File: src/rtl/arch_pkg.sv
// arch_pkg: shared types for the memory bus arbiter (sizes, FSM states, latched bus request).
package arch_pkg;
   localparam int BUS_AW = 64;
   localparam int BUS_DW = 64;
   typedef enum logic [2:0] {SZ_B, SZ_H, SZ_W, SZ_D} msize_t;
   typedef enum logic [2:0] {IDLE, BUSY_I, BUSY_D, RESP_I, RESP_D} arb_state_t;
   typedef struct packed {
      logic              write;
      logic [BUS_AW-1:0] addr;
      msize_t            size;
      logic [7:0]        strobe;
      logic [BUS_DW-1:0] wdata;
   } bus_req_t;
endpackage

File: src/rtl/mem_bus_arbiter.sv
// mem_bus_arbiter: shares one memory bus between instruction fetch and the data port,
// one transaction at a time, with fetch-kill support for redirects.
module mem_bus_arbiter
   import arch_pkg::*;
#(
   parameter int ADDR_W = 64,
   parameter int DATA_W = 64,
   parameter bit RR_EN  = 1'b0
) (
   input  logic              clk,
   input  logic              rst_n,
   input  logic              ireq_valid,
   input  logic [ADDR_W-1:0] ireq_addr,
   input  logic              ikill,
   output logic              iresp_ok,
   output logic [31:0]       iresp_data,
   input  logic              dreq_valid,
   input  logic              dreq_write,
   input  logic [ADDR_W-1:0] dreq_addr,
   input  logic [2:0]        dreq_size,
   input  logic [7:0]        dreq_strobe,
   input  logic [DATA_W-1:0] dreq_wdata,
   output logic              dresp_ok,
   output logic [DATA_W-1:0] dresp_data,
   output logic              bus_valid,
   output logic              bus_write,
   output logic [ADDR_W-1:0] bus_addr,
   output logic [2:0]        bus_size,
   output logic [7:0]        bus_strobe,
   output logic [DATA_W-1:0] bus_wdata,
   input  logic              bus_ok,
   input  logic [DATA_W-1:0] bus_data
);
   arb_state_t        state, state_nx;
   bus_req_t          req, req_nx;
   logic              last_d, drop, ia2, fv, grant, grant_d;
   logic [31:0]       idata;
   logic [DATA_W-1:0] ddata;

   // Data wins unless fetch is alone, or round-robin says it is fetch's turn.
   function automatic logic pick_d(input logic f, input logic d, input logic ld);
      return d & (~f | (RR_EN ? ~ld : 1'b1));
   endfunction

   assign fv      = ireq_valid & ~ikill;
   assign grant_d = pick_d(fv, dreq_valid, last_d);

   always_comb begin
      state_nx = state;
      grant    = 1'b0;
      case (state)
         IDLE: begin
            grant    = fv | dreq_valid;
            state_nx = grant ? (grant_d ? BUSY_D : BUSY_I) : IDLE;
         end
         BUSY_I:  state_nx = bus_ok ? RESP_I : BUSY_I;
         BUSY_D:  state_nx = bus_ok ? RESP_D : BUSY_D;
         default: state_nx = IDLE;
      endcase
      req_nx.write  = grant_d & dreq_write;
      req_nx.addr   = grant_d ? BUS_AW'(dreq_addr) : BUS_AW'(ireq_addr);
      req_nx.size   = grant_d ? msize_t'(dreq_size) : SZ_W;
      req_nx.strobe = (grant_d & dreq_write) ? dreq_strobe : 8'h00;
      req_nx.wdata  = grant_d ? BUS_DW'(dreq_wdata) : '0;
   end

   always_ff @(posedge clk or negedge rst_n) begin
      if (!rst_n) state <= IDLE;
      else state <= state_nx;
   end

   always_ff @(posedge clk or negedge rst_n) begin
      if (!rst_n) begin
         req       <= '0;
         bus_valid <= 1'b0;
         last_d    <= 1'b0;
         drop      <= 1'b0;
         ia2       <= 1'b0;
         idata     <= '0;
         ddata     <= '0;
      end else begin
         if (grant) begin
            req       <= req_nx;
            bus_valid <= 1'b1;
            last_d    <= grant_d;
            ia2       <= ireq_addr[2];
         end
         if ((state == BUSY_I || state == BUSY_D) && bus_ok) bus_valid <= 1'b0;
         if (state == BUSY_I && bus_ok) idata <= ia2 ? bus_data[63:32] : bus_data[31:0];
         if (state == BUSY_D && bus_ok) ddata <= bus_data;
         // A kill in BUSY_I lets the bus finish but poisons the response.
         if (state == IDLE) drop <= 1'b0;
         else if (state == BUSY_I && ikill) drop <= 1'b1;
      end
   end

   assign iresp_ok   = (state == RESP_I) & ~drop & ~ikill;
   assign dresp_ok   = (state == RESP_D);
   assign iresp_data = idata;
   assign dresp_data = ddata;
   assign bus_write  = req.write;
   assign bus_addr   = req.addr[ADDR_W-1:0];
   assign bus_size   = req.size;
   assign bus_strobe = req.strobe;
   assign bus_wdata  = req.wdata[DATA_W-1:0];
endmodule

File: config.mk
export PLATFORM = ihp-sg13g2
export DESIGN_NAME = mem_bus_arbiter
export DESIGN_NICKNAME = d
export VERILOG_FILES = /design/src/rtl/arch_pkg.sv /design/src/rtl/mem_bus_arbiter.sv
export SDC_FILE = /design/constraint.sdc
export NUM_CORES = 1
export LEC_CHECK = 0
export BUFFER_PORTS_ARGS = -buffer_cell sg13g2_buf_2
export CAP_MARGIN = 20
export CORE_MARGIN = 20
export CORE_UTILIZATION = 44
export CTS_CLUSTER_SIZE = 4
export DETAILED_ROUTE_END_ITERATION = 6
export PLACE_DENSITY = 0.82
export SYNTH_ARGS = -nofsm -noshare
export SYNTH_HDL_FRONTEND = slang
export SYNTH_SLANG_ARGS = --single-unit
export TNS_END_PERCENT = 10
File: constraint.sdc
create_clock -name clk -period 1.3 [get_ports clk]
set_clock_uncertainty 0.2 [all_clocks]
set_input_delay 0.065 -clock clk [delete_from_list [all_inputs] [get_ports clk]]
set_output_delay 0.065 -clock clk [all_outputs]
set_load 0.05 [all_outputs]
File: ihp-sg13g2_excerpts/config.mk
# From ihp-sg13g2/config.mk (excerpt)
# The design's config.mk overrides what is set with ?=.
export DONT_USE_CELLS += \
sg13g2_lgcp_1 \
sg13g2_sighold \
sg13g2_slgcp_1 \
sg13g2_dfrbp_2
export IO_PLACER_V ?= Metal2
export IO_PLACER_H ?= Metal3
export MIN_ROUTING_LAYER    ?= Metal2
export MAX_ROUTING_LAYER    ?= Metal5
File: ihp-sg13g2_excerpts/tech.lef
# From ihp-sg13g2/lef/sg13g2_tech.lef (excerpt)
LAYER Metal1
  TYPE ROUTING ;
  DIRECTION HORIZONTAL ;
  PITCH 0.42 ;
  WIDTH 0.16 ;
END Metal1
LAYER Metal2
  TYPE ROUTING ;
  DIRECTION VERTICAL ;
  PITCH 0.48 ;
  WIDTH 0.20 ;
END Metal2
LAYER Metal3
  TYPE ROUTING ;
  DIRECTION HORIZONTAL ;
  PITCH 0.42 ;
  WIDTH 0.20 ;
END Metal3
LAYER Metal4
  TYPE ROUTING ;
  DIRECTION VERTICAL ;
  PITCH 0.48 ;
  WIDTH 0.20 ;
END Metal4
LAYER Metal5
  TYPE ROUTING ;
  DIRECTION HORIZONTAL ;
  PITCH 0.42 ;
  WIDTH 0.20 ;
END Metal5
# From ihp-sg13g2/lef/sg13g2_stdcell.lef (excerpt)
SITE CoreSite
  CLASS CORE ;
  SIZE 0.48 BY 3.78 ;
END CoreSite
File: ihp-sg13g2_excerpts/setRC.tcl
# From ihp-sg13g2/setRC.tcl (excerpt)
# Resistance in kohm and capacitance in pF, per um of wire. Final timing uses extracted values instead.
set_layer_rc -layer Metal2 -resistance 2.53519E-03 -capacitance 1.69121E-04
set_layer_rc -layer Metal3 -resistance 1.54329E-03 -capacitance 1.82832E-04
set_layer_rc -layer Metal4 -resistance 6.31424E-04 -capacitance 1.66454E-04
set_layer_rc -layer Metal5 -resistance 6.84051E-04 -capacitance 8.57431E-05
set_wire_rc -signal -resistance 2.07259E-03 -capacitance 1.73072E-04
set_wire_rc -clock -resistance 2.48603E-03 -capacitance 1.44812E-04
File: ihp-sg13g2_excerpts/cells.lib
/* An excerpt, not the whole library; the values are those that the flow read. It holds, for a
   selection of cell families, the type with the most total area after synthesis of run 1. It also
   covers part of the worst setup path after layout of run 1. Delay tables are given for some arcs
   of that path. The other tables are samples, cut to their first index points. Other cells,
   attributes and tables are omitted. */
/* ihp-sg13g2/lib/sg13g2_stdcell_typ_1p20V_25C.lib */
library (sg13g2_stdcell_typ_1p20V_25C) {
  delay_model : table_lookup;
  capacitive_load_unit (1,pf);
  leakage_power_unit : "1pW";
  time_unit : "1ns";
  voltage_unit : "1V";
  nom_temperature : 25;
  nom_voltage : 1.2;
  operating_conditions (sg13g2_stdcell_typ_1p20V_25C) {
    process : 1;
    temperature : 25;
    voltage : 1.2;
  }
  power_lut_template (POWER_7x7ds1) {
    variable_1 : input_transition_time;
    variable_2 : total_output_net_capacitance;
  }
  lu_table_template (TIMING_DELAY_7x7ds1) {
    variable_1 : input_net_transition;
    variable_2 : total_output_net_capacitance;
  }
  power_lut_template (passive_POWER_7x1ds1) {
    variable_1 : input_transition_time;
  }
  cell (sg13g2_dfrbpq_1) {
    area : 48.9888;
    cell_leakage_power : 510.516;
    pin (Q) {
      direction : "output";
      function : "IQ";
    }
    pin (CLK) {
      direction : "input";
      capacitance : 0.00276968;
      internal_power () {
        rise_power (passive_POWER_7x1ds1) {
          index_1 ("0.0186, 0.0966");
          values ( \
            "0.0110468, 0.0106605" \
          );
        }
      }
    }
    pin (D) {
      direction : "input";
      capacitance : 0.00141962;
    }
    pin (RESET_B) {
      direction : "input";
      capacitance : 0.00508666;
    }
    ff (IQ,IQN) {
      clear : "RESET_B'";
      clocked_on : "CLK";
      next_state : "D";
    }
  }
  cell (sg13g2_dfrbpq_2) {
    area : 50.8032;
    pin (Q) {
      direction : "output";
      function : "IQ";
      timing () {
        related_pin : "CLK";
        timing_sense : non_unate;
        timing_type : rising_edge;
        cell_fall (TIMING_DELAY_7x7ds1) {
          index_1 ("0.0186, 0.0966, 0.174, 0.3294, 0.6408, 1.263, 2.5074");
          index_2 ("0.001, 0.0468, 0.078, 0.1296, 0.216, 0.36, 0.6");
          values ( \
            "0.166796, 0.229169, 0.264228, 0.321604, 0.417295, 0.576601, 0.841756", \
            "0.204373, 0.266674, 0.301771, 0.359087, 0.454836, 0.614001, 0.879566", \
            "0.229688, 0.291984, 0.327085, 0.384473, 0.480137, 0.639458, 0.904642", \
            "0.266348, 0.328652, 0.363775, 0.42114, 0.516847, 0.676008, 0.941281", \
            "0.317347, 0.379652, 0.414753, 0.472102, 0.567793, 0.727, 0.992259", \
            "0.386113, 0.448498, 0.483598, 0.540978, 0.636648, 0.795895, 1.06114", \
            "0.47277, 0.535037, 0.570129, 0.627507, 0.723248, 0.882508, 1.14765" \
          );
        }
      }
    }
    pin (CLK) {
      direction : "input";
      capacitance : 0.00277906;
    }
    pin (D) {
      direction : "input";
      capacitance : 0.00142328;
    }
    pin (RESET_B) {
      direction : "input";
      capacitance : 0.00513072;
    }
    ff (IQ,IQN) {
      clear : "RESET_B'";
      clocked_on : "CLK";
      next_state : "D";
    }
  }
  cell (sg13g2_mux2_1) {
    area : 18.144;
    cell_leakage_power : 246.339;
    pin (X) {
      direction : "output";
      function : "(!S*A0)+(S*A1)";
      internal_power () {
        related_pin : "S";
        rise_power (POWER_7x7ds1) {
          index_1 ("0.0186, 0.0966, 0.174");
          index_2 ("0.001, 0.0234");
          values ( \
            "0.00907677, 0.00945737", \
            "0.00898543, 0.00934673", \
            "0.00895423, 0.00924473" \
          );
        }
      }
    }
    pin (A0) {
      direction : "input";
      capacitance : 0.00278055;
    }
    pin (A1) {
      direction : "input";
      capacitance : 0.00288461;
    }
    pin (S) {
      direction : "input";
      capacitance : 0.00505031;
    }
  }
  cell (sg13g2_nand3_1) {
    area : 9.072;
    pin (Y) {
      direction : "output";
      function : "!(A*B*C)";
      timing () {
        related_pin : "C";
        timing_sense : negative_unate;
        timing_type : combinational;
        cell_fall (TIMING_DELAY_7x7ds1) {
          index_1 ("0.0186, 0.0966, 0.174, 0.3294, 0.6408, 1.263, 2.5074");
          index_2 ("0.001, 0.0234, 0.039, 0.0648, 0.108, 0.18, 0.3");
          values ( \
            "0.0571511, 0.192513, 0.285443, 0.439264, 0.696317, 1.12471, 1.839", \
            "0.0828929, 0.223763, 0.317191, 0.471129, 0.728545, 1.15743, 1.87152", \
            "0.099889, 0.250183, 0.344842, 0.499122, 0.756678, 1.18554, 1.8998", \
            "0.123249, 0.295429, 0.395541, 0.55316, 0.811579, 1.24064, 1.95658", \
            "0.153729, 0.37037, 0.482429, 0.65214, 0.919915, 1.35218, 2.06685", \
            "0.191117, 0.4857, 0.621321, 0.817591, 1.11162, 1.56554, 2.29138", \
            "0.248953, 0.650458, 0.832689, 1.07665, 1.42319, 1.93123, 2.70611" \
          );
        }
      }
    }
    pin (A) {
      direction : "input";
      capacitance : 0.00287977;
    }
    pin (B) {
      direction : "input";
      capacitance : 0.00300949;
    }
    pin (C) {
      direction : "input";
      capacitance : 0.00297917;
    }
  }
  cell (sg13g2_o21ai_1) {
    area : 9.072;
    cell_leakage_power : 126.64;
    pin (Y) {
      direction : "output";
      function : "!((A1+A2)*B1)";
    }
    pin (A1) {
      direction : "input";
      capacitance : 0.00337155;
    }
    pin (A2) {
      direction : "input";
      capacitance : 0.0033406;
    }
    pin (B1) {
      direction : "input";
      capacitance : 0.00320963;
    }
  }
}
# The excerpt's cells in the synthesized netlist of run 1
# cell_type n area_um2
set synth_cells_by_type {}
lappend synth_cells_by_type {dfrbpq_1 242 11855.3}
lappend synth_cells_by_type {mux2_1 257 4663.0}
lappend synth_cells_by_type {o21ai_1 77 698.5}
lappend synth_cells_by_type {nand3_1 67 607.8}
lappend synth_cells_by_type {{types not in the excerpt (17)} 168 1745.5}
lappend synth_cells_by_type {{all cells} 811 19570.1}

# Cell delays on the worst setup path of the routed design of run 1
# Extracted parasitics: loads include the wires, and delays are computed at the effective capacitance, not at the whole load.
dict set report layout_path_start {
  kind {register to register}
  launch_clock_arrival_ns 0.3784
}
# cell_type arc edges wire_delay_in_ns in_slew_ns load_pF cell_delay_ns
set layout_path_arcs {}
lappend layout_path_arcs {dfrbpq_2 {CLK -> Q} {rise -> fall} 0.0000 0.0204 0.0274 0.2035}
lappend layout_path_arcs {nor3_2 {A -> Y} {fall -> rise} 0.0003 0.0545 0.0182 0.1585}
lappend layout_path_arcs {buf_8 {A -> X} {rise -> rise} 0.0005 0.1463 0.0588 0.1322}
lappend layout_path_arcs {buf_1 {A -> X} {rise -> rise} 0.0022 0.0458 0.0152 0.1030}
lappend layout_path_arcs {buf_2 {A -> X} {rise -> rise} 0.0002 0.0702 0.0333 0.1305}
lappend layout_path_arcs {nand3_1 {C -> Y} {rise -> fall} 0.0005 0.0776 0.0164 0.1723}
lappend layout_path_arcs {o21ai_1 {B1 -> Y} {fall -> rise} 0.0003 0.1731 0.0082 0.1010}
dict set report layout_path_end {
  arrival_ns 1.3835
  required_ns 1.3333
  setup_slack_ns -0.0501
}

==> results of run 1 <==
[final cells by class]
type / instances / share of cell area (%)
clock inverter: 1 / 0.0217
inverter: 81 / 1.32
multi-input combinational: 430 / 18.8
sequential: 242 / 35.5
timing repair buffer: 953 / 33.4
clock buffer: 81 / 10.9
[cell usage in the layout, fill, tap and decap left out]
master,count
nand4_1,9
nor3_2,1
a21oi_1,2
nor2_1,2
o21ai_1,77
a21oi_2,1
buf_8,31
buf_4,13
buf_2,548
dfrbpq_1,239
or3_1,1
dlygate4sd3_1,278
nor4_2,1
a221oi_1,1
nor3_1,4
mux2_1,257
and2_2,1
a21o_1,1
dfrbpq_2,3
nand2b_1,2
inv_2,1
inv_1,81
buf_16,84
dlygate4sd2_1,1
nand3_1,67
buf_1,79
and2_1,3
[worst reg2reg max path: cells and delay by family, from the launching register on]
family                 cells  stage delay, ns
flip-flops                 1            0.20
AND/OR/NAND/NOR            2            0.33
AO/OA/AOI/OAI              1            0.10
buffers and inverters      3            0.37
[cells by family after synthesis]
| logic type | share of synthesized area, % |
|---|---|
| AND/OR/NAND/NOR | 4.31 |
| AO/OA/AOI/OAI | 3.88 |
| flip-flops | 60.6 |
| multiplexers | 23.8 |
| buffers and inverters | 7.41 |
[state kept, by name, indices dropped and copies added, names as in the netlist]
register	cells
bus_addr	64
bus_size	3
bus_strobe	8
bus_valid	1
bus_wdata	64
bus_write	1
dresp_data	64
drop	1
ia2	1
iresp_data	32
state	3
[final timing paths]
kind                                            from                         to  slack, ns  depth (start not counted)
min                                   dreq_wdata[62]  bus_wdata[62]$_DFFE_PN0P_       0.05                          4
min reg2reg                bus_wdata[54]$_DFFE_PN0P_  bus_wdata[54]$_DFFE_PN0P_       0.10                          2
max                               state[1]$_DFF_PN0_  bus_wdata[27]$_DFFE_PN0P_      -0.05                          6
min in group asynchronous                      rst_n   bus_addr[50]$_DFFE_PN0P_       0.26                          4
max reg2reg                       state[1]$_DFF_PN0_  bus_wdata[27]$_DFFE_PN0P_      -0.05                          6
max in group asynchronous                      rst_n   bus_addr[59]$_DFFE_PN0P_       0.24                          6
[per-stage QoR]
| stage | cells | setup TNS (ns) |
|---|---|---|
| after detailed placement | 1419 | -1.86 |
| after global routing | 1788 | -0.844 |
| after global placement | 1416 | -0.0195 |
| after floorplan | 811 | 0 |
| after CTS | 1780 | -0.0291 |
| final | 1788 | -0.173 |
[what timing repair did]
action                                  in CTS  in global routing
hold buffers                               279                  0
pin swaps                                    0                 13
endpoints found under the setup margin      44                101
setup buffers                                0                  8
resized for setup                           13                 34
hold endpoints to repair                   297                  0
[metal layers]
layer   track usage (%)  vias up  wire (um)
Metal2             38.6     5929      38800
Metal1                -     4976          -
Metal5           0.0721        -        219
Metal4             1.60       32       7100
Metal3             21.9      868      32300
[power groups by stage]
stage	clock (uW)	combinational [uW]	sequential, uW
after global routing	12600	17300	17000
after floorplan	0	4540	21800
after detailed placement	0	14800	16400
after global placement	0	14500	16300
after CTS	12100	15500	16400
final	12300	16800	16800
==> key figures, run 1 <==
Placed design
  • Number of port buffers: 512
  • GPL Wtd Cong: 0.647
  • DP Wirelength: 43700 um
  • Placed cell area: 24900 um2
  • DP Worst Slack: -0.119 ns

Floorplanning
  • Core area: 43800 um2
  • I/O pin count: 513
  • Die boundary width: 251 um
  • Full die area: 62900 um2
  • Die Y: 251 um
  • Initial core utilization: 44.7%
  • Tap cells: 0
  • FP Rows: 55

Worst setup path
  • Critical path class: reg2reg
  • Crit path largest cell delay: 0.20 ns
  • CP Launch Type: register
  • Worst Setup End Kind: register
  • Slowest CP cell: dfrbpq_2
  • Critical path required time: 1.33 ns
  • Crit-path cells: nor3_2 > buf_8 > buf_1 > buf_2 > nand3_1 > o21ai_1
  • Crit Path Max Fanout: 7
  • Delay-heaviest family, CP: buffers and inverters
  • CP bufs+invs: 3
  • WP data arrival: 1.38 ns

Synthesis
  • Syn. warnings: 1
  • Area leader, netlist: dfrbpq_1
  • Top FF cell, synth: dfrbpq_1
  • Yosys reg bits: 242
  • Post-synthesis area per instance: 24.1 um2
  • Synthesized cell area: 19600 um2
  • Synthesized net count: 1085
  • Top cell type's share of synthesized area: 60.6%
  • Sequential area share after synthesis: 60.6%
  • Synth unique cells: 21
  • Synth top area cells: dfrbpq_1 61%, mux2_1 24%, o21ai_1 3.6%
  • Most frequent cells after synthesis: 257 x mux2_1, 242 x dfrbpq_1, 81 x inv_1
  • Count leader, synth: mux2_1
  • Synthesized netlist cell count: 811

Layout
  • Post-layout util: 76.3%
  • Area occupied by multi-input gates: 6290 um2
  • Seq. cell area: 11900 um2
  • # fillers: 1335
  • ANT cells: 0
  • Fraction of layout cells with a size suffix above 1: 38.3%
  • Final instance area: 33400 um2
  • Nets@finish: 2060
  • Synth-to-Final Area Change: 70.8%

Timing
  • FMAX: 0.741 GHz
  • Clock period minus worst slack: 1.35 ns
  • Max-fanout violation count: 1
  • Final Hold Vio Count: 0
  • Worst-Margin Slew: 0.292 ns
  • Max-slew headroom: 88.4%
  • Hold_ws: 0.0507 ns
  • RSZ-0062 raised after global routing: yes
  • Setup ws final: -0.0501 ns
  • Final period util: 104%
  • Final Setup Violations: 10
  • Final slew viol count: 0

Run
  • Max cap viols: 0

Clock tree
  • Max Root-Sink Buffers: 3
  • CTS tree: built
  • Clock-pin slew on the worst setup and hold paths: 0.02 ns
  • H-tree Lvls: 4
  • Clock latency at the later pin of the worst-skew pair: 0.38 ns
  • CTS Buf Count: 78
  • Root Buffer: buf_8
  • Clock Sink Count: 242

Global route
  • Initial antenna violation count: 0
  • Total track usage: 15.1%
  • Vias in the first global route: 11465
  • GRT overflow: 0
  • Largest net degree at the start of global routing: 17
  • First-pass GRT wire length: 104000 um

Detailed routing
  • Total Routed Length: 78500 um
  • Via Count: 11805
  • Antenna-violating nets left: 0
  • Starting DRT DRC Count: 1091
  • DR WL/cell: 43.9 um
  • First-pass DRT Iterations: 5
  • Post-route DRC: 0
  • Drt via density: 6.60

Power and ir drop
  • Share of power burned in registers: 36.6%
  • Switch Pwr: 15600 uW
  • P_leak: 1.12 uW
  • Pwr Total: 45900 uW
  • Combinational Power Share: 36.5%
  • Cell internal pwr: 30300 uW
  • Pwr Density: 1370 nW/um2
  • Switching Fraction: 34.1%
  • Clk pwr share: 26.9%
  • Worst vdd ir: 24.5 mV

Status
  • Outcome: finished, violations left
  • Failing checks: fanout limit, setup timing

Hold path
  • Hold Path Class: in2reg
No activity file was read; power rests on OpenSTA's default activity.
==> inputs of run 2 (changes only) <==
Settings changed: ABC_AREA set to 1, CORE_UTILIZATION 44 to 45, TNS_END_PERCENT 10 to unset.
==> run 2 against run 1 <==
Net effect: the run still ends with fanout limit, setup timing unresolved; worst hold slack worse by 0.020 ns; flip-flop and latch count unchanged; cell area up 5.8%; cell count up 31%; synthesized cell count up 64%; sequential share of layout area down 1.9 points; combinational power down 4%; wire length up 13%; register-to-register slack worse by 0.02 ns; largest power group unchanged; critical path type unchanged; non-clock buffer count up 61; clock power about the same; total power down 2.2%.
==> key figures, run 2 <==
Status
  • Outcome: finished, violations left
  • Failing checks: fanout limit, setup timing

Power and ir drop
  • Pwr Density: 1270 nW/um2
  • Worst vdd ir: 26.0 mV
  • P_leak: 1.11 uW

Hold path
  • Hold Path Depth: 4
  • Hold Path Class: in2reg
  • Hold wc startpoint: dreq_wdata[47]
  • Hold endpoint: bus_wdata[47]$_DFFE_PN0P_

Floorplanning
  • Die boundary width: 255 um
  • FP Rows: 56
  • Core area: 45400 um2
  • Initial core utilization: 45.8%
  • Die Y: 255 um
  • I/O pin count: 513
  • Tap cells: 0
  • Full die area: 65000 um2

Synthesis
  • Synthesized netlist cell count: 1329
  • Area leader, netlist: dfrbpq_1
  • Synth top area cells: dfrbpq_1 57%, nand2_1 19%, o21ai_1 8.5%
  • Synthesized net count: 1603
  • Count leader, synth: nand2_1
  • Most frequent cells after synthesis: 557 x nand2_1, 242 x dfrbpq_1, 194 x o21ai_1
  • Synth unique cells: 21
  • Sequential area share after synthesis: 57.0%
  • Post-synthesis area per instance: 15.6 um2
  • Synthesized cell area: 20800 um2
  • Yosys reg bits: 242
  • Syn. warnings: 1
  • Top FF cell, synth: dfrbpq_1
  • Top cell type's share of synthesized area: 57.0%

Timing
  • Final Setup Violations: 11
  • Worst-Margin Slew: 0.279 ns
  • Final Hold Vio Count: 0
  • RSZ-0062 raised after global routing: yes
  • Clock period minus worst slack: 1.37 ns
  • Max-slew headroom: 88.9%
  • Final slew viol count: 0
  • Max-fanout violation count: 1
  • Final period util: 106%
  • Setup ws final: -0.0726 ns
  • Hold_ws: 0.0306 ns
  • FMAX: 0.729 GHz

Global route
  • First-pass GRT wire length: 118000 um
  • Largest net degree at the start of global routing: 17
  • Initial antenna violation count: 0
  • Vias in the first global route: 13932
  • GR Layer Usage Metal4: 4.39%
  • GRT overflow: 0
  • Total track usage: 16.3%
  • Gr busiest metal: Metal2
  • GR Metal3 Demand/Resource: 20.9%
  • Grt Metal2 use: 42.8%

Clock tree
  • Clock-pin slew on the worst setup and hold paths: 0.02 ns
  • H-tree Lvls: 4
  • Clock latency at the later pin of the worst-skew pair: 0.37 ns
  • Clock Sink Count: 242
  • Root Buffer: buf_8
  • CTS Buf Count: 78
  • CTS tree: built
  • Max Root-Sink Buffers: 3

Detailed routing
  • Starting DRT DRC Count: 1708
  • Via Count: 14979
  • First-pass DRT Iterations: 5
  • Antenna-violating nets left: 0
  • DR WL/cell: 37.9 um
  • Drt via density: 6.38
  • Total Routed Length: 88900 um
  • Post-route DRC: 0

Worst setup path
  • Worst Setup End Kind: register
  • Critical path class: reg2reg
  • Critical path required time: 1.32 ns
  • WP data arrival: 1.40 ns
  • Flop2flop setup slack: -0.07 ns
  • Crit Path Max Fanout: 7
  • Critical Path Source: state[0]$_DFF_PN0_
  • Worst r2r src: state[0]$_DFF_PN0_
  • CP Launch Type: register
  • R2R depth: 7
  • Reg2Reg Capture Point: dresp_data[2]$_DFFE_PN0P_

Placed design
  • GPL Wtd Cong: 0.639
  • Number of port buffers: 512
  • DP Worst Slack: -0.0674 ns
  • DP Wirelength: 47100 um

Layout
  • Commonest non-fill, non-tap cell in the layout: buf_2
  • Synth-to-Final Area Change: 70.0%
  • Area occupied by multi-input gates: 6910 um2
  • Post-layout util: 77.8%
  • # fillers: 1436
  • Commonest cells after routing, fill and taps aside: 549 x buf_2, 514 x nand2_1, 296 x dlygate4sd3_1, 239 x dfrbpq_1, 194 x o21ai_1
  • Seq. cell area: 11900 um2
  • Fraction of layout cells with a size suffix above 1: 34.8%
  • ANT cells: 0
  • Nets@finish: 2620

Run
  • Max cap viols: 0
## run 2: metal layers
layer	wire, um	vias up	share of wire [%]
Metal2	42100	7164	47
Metal5	315	-	0.35
Metal3	32600	1484	37
Metal4	13800	49	16
Metal1	-	6282	-
## run 2: worst max path at each step
stage	to	cells past startpoint	slack, ns
floorplan	bus_size[0]$_DFFE_PN0P_	8	0.18
finish	dresp_data[2]$_DFFE_PN0P_	7	-0.07
CTS	iresp_ok	5	-0.04
detailed placement	bus_strobe[1]$_DFFE_PN0P_	8	-0.07
global route	dresp_data[2]$_DFFE_PN0P_	7	-0.11
global placement	dresp_data[21]$_DFFE_PN0P_	6	0.01
## run 2: cell type report
type | count | share of cell area (%)
clock buffers | 81 | 10.3
flip-flops and latches | 242 | 33.6
clock inverters | 1 | 0.0205
repair buffers | 1014 | 33.9
inverters | 171 | 2.67
multi-input cells | 839 | 19.5
## run 2: logic make-up (layout without fill, tap and decap cells)
family,after synthesis,count (layout),share of synthesized area (%)
compound gates,198,198,8.65
buf+inv,248,1267,10.7
flops,242,242,57.0
simple gates,641,641,23.7
## run 2: critical path: stages, from the launching register on
cell and delay (ns):
dfrbpq_2 0.21, nor2_2 0.09, nand3_1 0.12, buf_4 0.11, buf_8 0.08, buf_1 0.09, buf_2 0.13, o21ai_1 0.19
## run 2: timing repair
action,CTS,global route
pin swaps,2,9
setup buffers,8,10
hold buffers,293,6
setup endpoints to repair,60,139
resized for setup,17,122
hold endpoints to repair,272,6
## run 2: power by group
| group | internal, uW | switching, uW |
|---|---|---|
| registers | 14800 | 1590 |
| clock network | 8970 | 3420 |
| logic | 5110 | 11000 |
## run 2: per-stage QoR
step / TNS (ns) / area (um2) / total power, uW / std cells
3_5_place_dp: -0.901 / 26100 / 29500 / 1952
6_report: -0.208 / 35300 / 44900 / 2348
2_1_floorplan: 0 / 20800 / 25000 / 1329
5_1_grt: -1.06 / 35300 / 46000 / 2348
4_1_cts: -0.0605 / 34700 / 42500 / 2335
3_3_place_gp: 0 / 26000 / 29100 / 1948
==> inputs of run 3 (changes only) <==
Settings changed: GPL_ROUTABILITY_DRIVEN set to 0, SETUP_SLACK_MARGIN set to 0.05.
==> run 3 against run 2 <==
Net effect: the flow still finishes with violations (fanout limit, setup timing); cell count is 2.7% higher; critical path depth grew 2; register-to-register slack about the same; via count is 5.1% higher; global-route usage shrank 0.21 points; wire length up 8.7%; worst setup slack improved by 0.0026 ns; critical endpoint is now bus_wdata[48]$_DFFE_PN0P_.
==> key figures, run 3 (synthesis results as in run 2) <==
Timing
  • Max-fanout violation count: 1
  • Final period util: 105%
  • Final Setup Violations: 56
  • RSZ-0062 raised after global routing: yes
  • FMAX: 0.730 GHz
  • Final Hold Vio Count: 0
  • Worst-Margin Slew: 0.277 ns
  • Final slew viol count: 0
  • Max-slew headroom: 89.0%
  • Setup ws final: -0.0700 ns
  • Clock period minus worst slack: 1.37 ns
  • Setup TNS: -1.79 ns

Worst setup path
  • Worst r2r src: state[1]$_DFF_PN0_
  • Critical Path Source: state[1]$_DFF_PN0_
  • WP data arrival: 1.43 ns
  • Worst Setup End Kind: register
  • CP Launch Type: register
  • Critical path class: reg2reg
  • Crit Path Max Fanout: 8
  • Critical path required time: 1.36 ns

Detailed routing
  • Total Routed Length: 96600 um
  • Post-route DRC: 0
  • Antenna-violating nets left: 0
  • Via Count: 15741
  • Starting DRT DRC Count: 1757
  • DR WL/cell: 40.1 um
  • Drt via density: 6.53
  • First-pass DRT Iterations: 5

Floorplanning
  • Core area: 45400 um2
  • Die Y: 255 um
  • I/O pin count: 513
  • Tap cells: 0
  • Initial core utilization: 45.8%
  • Full die area: 65000 um2
  • Die boundary width: 255 um
  • FP Rows: 56

Global route
  • Largest net degree at the start of global routing: 17
  • Gr busiest metal: Metal2
  • First-pass GRT wire length: 117000 um
  • GR Layer Usage Metal4: 3.60%
  • Vias in the first global route: 13796
  • GR Metal3 Demand/Resource: 20.9%
  • GRT overflow: 0
  • Grt Metal2 use: 42.6%
  • Initial antenna violation count: 0
  • Total track usage: 16.1%

Layout
  • Commonest non-fill, non-tap cell in the layout: buf_2
  • Post-layout util: 81.8%
  • Nets@finish: 2684
  • Synth-to-Final Area Change: 78.6%
  • Post-Layout Cell Count: 2412
  • ANT cells: 0
  • Final instance area: 37200 um2
  • Commonest cells after routing, fill and taps aside: 547 x buf_2, 495 x nand2_1, 348 x dlygate4sd3_1, 239 x dfrbpq_1, 194 x o21ai_1
  • Fraction of layout cells with a size suffix above 1: 35.7%

Clock tree
  • Root Buffer: buf_8
  • Max Root-Sink Buffers: 3
  • Clock latency at the later pin of the worst-skew pair: 0.39 ns
  • CTS Buf Count: 78
  • CTS tree: built
  • H-tree Lvls: 4
  • Clock-pin slew on the worst setup and hold paths: 0.02 ns
  • Clock Sink Count: 242

Placed design
  • Number of port buffers: 512
  • DP Wirelength: 47100 um
  • Placed cell area: 26100 um2
  • Dpl cells: 1952

Hold path
  • Hold Path Class: in2reg
  • Hold wc startpoint: bus_data[43]

Power and ir drop
  • Pwr Density: 1250 nW/um2
  • Worst vdd ir: 23.4 mV
  • P_leak: 1.05 uW

Run
  • Max cap viols: 0

Status
  • Failing checks: fanout limit, setup timing
  • Outcome: finished, violations left
==> run 3: cell types whose count changed in the layout (fill, tap and decap cells not counted) <==
cell,previous run,this run
dlygate4sd3_1,296,348
nand2_1,514,495
nand2_2,103,122
buf_16,81,98
buf_1,98,85
buf_8,44,53
buf_2,549,547
buf_4,27,28
inv_2,2,1
inv_4,2,3
==> run 3: area by class of cell <==
| cell class | instances | area (um2) |
|---|---|---|
| inverters | 171 | 947 |
| flip-flops and latches | 242 | 11900 |
| clock inverters | 1 | 7.26 |
| repair buffers | 1078 | 13700 |
| fillers | 1251 | 8260 |
| clock buffers | 81 | 3650 |
| multi-input cells | 839 | 6980 |
==> run 3: worst paths after layout <==
kind / to / slack, ns / depth (start not counted)
min in group asynchronous: bus_addr[4]$_DFFE_PN0P_ / 0.27 / 3
setup reg to reg: bus_wdata[48]$_DFFE_PN0P_ / -0.07 / 9
hold / removal: dresp_data[43]$_DFFE_PN0P_ / 0.05 / 4
max in group asynchronous: bus_addr[61]$_DFFE_PN0P_ / 0.15 / 6
hold reg to reg: bus_addr[50]$_DFFE_PN0P_ / 0.08 / 2
setup / recovery: bus_wdata[48]$_DFFE_PN0P_ / -0.07 / 9
==> run 3: timing repair <==
action,in CTS,in global routing
setup endpoints to repair,124,151
pin swaps,4,20
setup buffers,13,17
hold endpoints to repair,272,58
gates resized for setup,41,197
hold buffers,293,58
==> run 3: worst max-delay path, stage by stage (launching register included) <==
cell	delay (ns)
dfrbpq_2	0.22
buf_1	0.10
nor3_2	0.04
o21ai_1	0.05
buf_4	0.14
buf_16	0.08
buf_4	0.12
buf_2	0.14
nand2_1	0.11
nand2_2	0.04
==> run 3: metrics by stage <==
stage / power, uW / setup slack [ns] / hold slack, ns
final: 46400 / -0.0700 / 0.0532
after global routing: 47500 / -0.109 / -0.0239
after CTS: 42600 / -0.0347 / 0.000186
after detailed placement: 29500 / -0.0674 / 0.0352
after global placement: 29100 / 0.0107 / 0.0328
after floorplan: 25000 / 0.176 / -0.0380
==> run 3: where the power goes <==
group          internal [uW]  total (uW)  switching, uW
Clock                   8970       12500           3520
Combinational           5920       17400          11500
Sequential             14800       16500           1740
Total                  29700       46400          16700
==> run 3: layer usage <==
layer / part of all wire [%] / routed length (um) / up-vias
Metal4: 17 / 16100 / 42
Metal5: 0.23 / 218 / -
Metal1: - / - / 6418
Metal2: 47 / 45200 / 7575
Metal3: 36 / 35000 / 1706
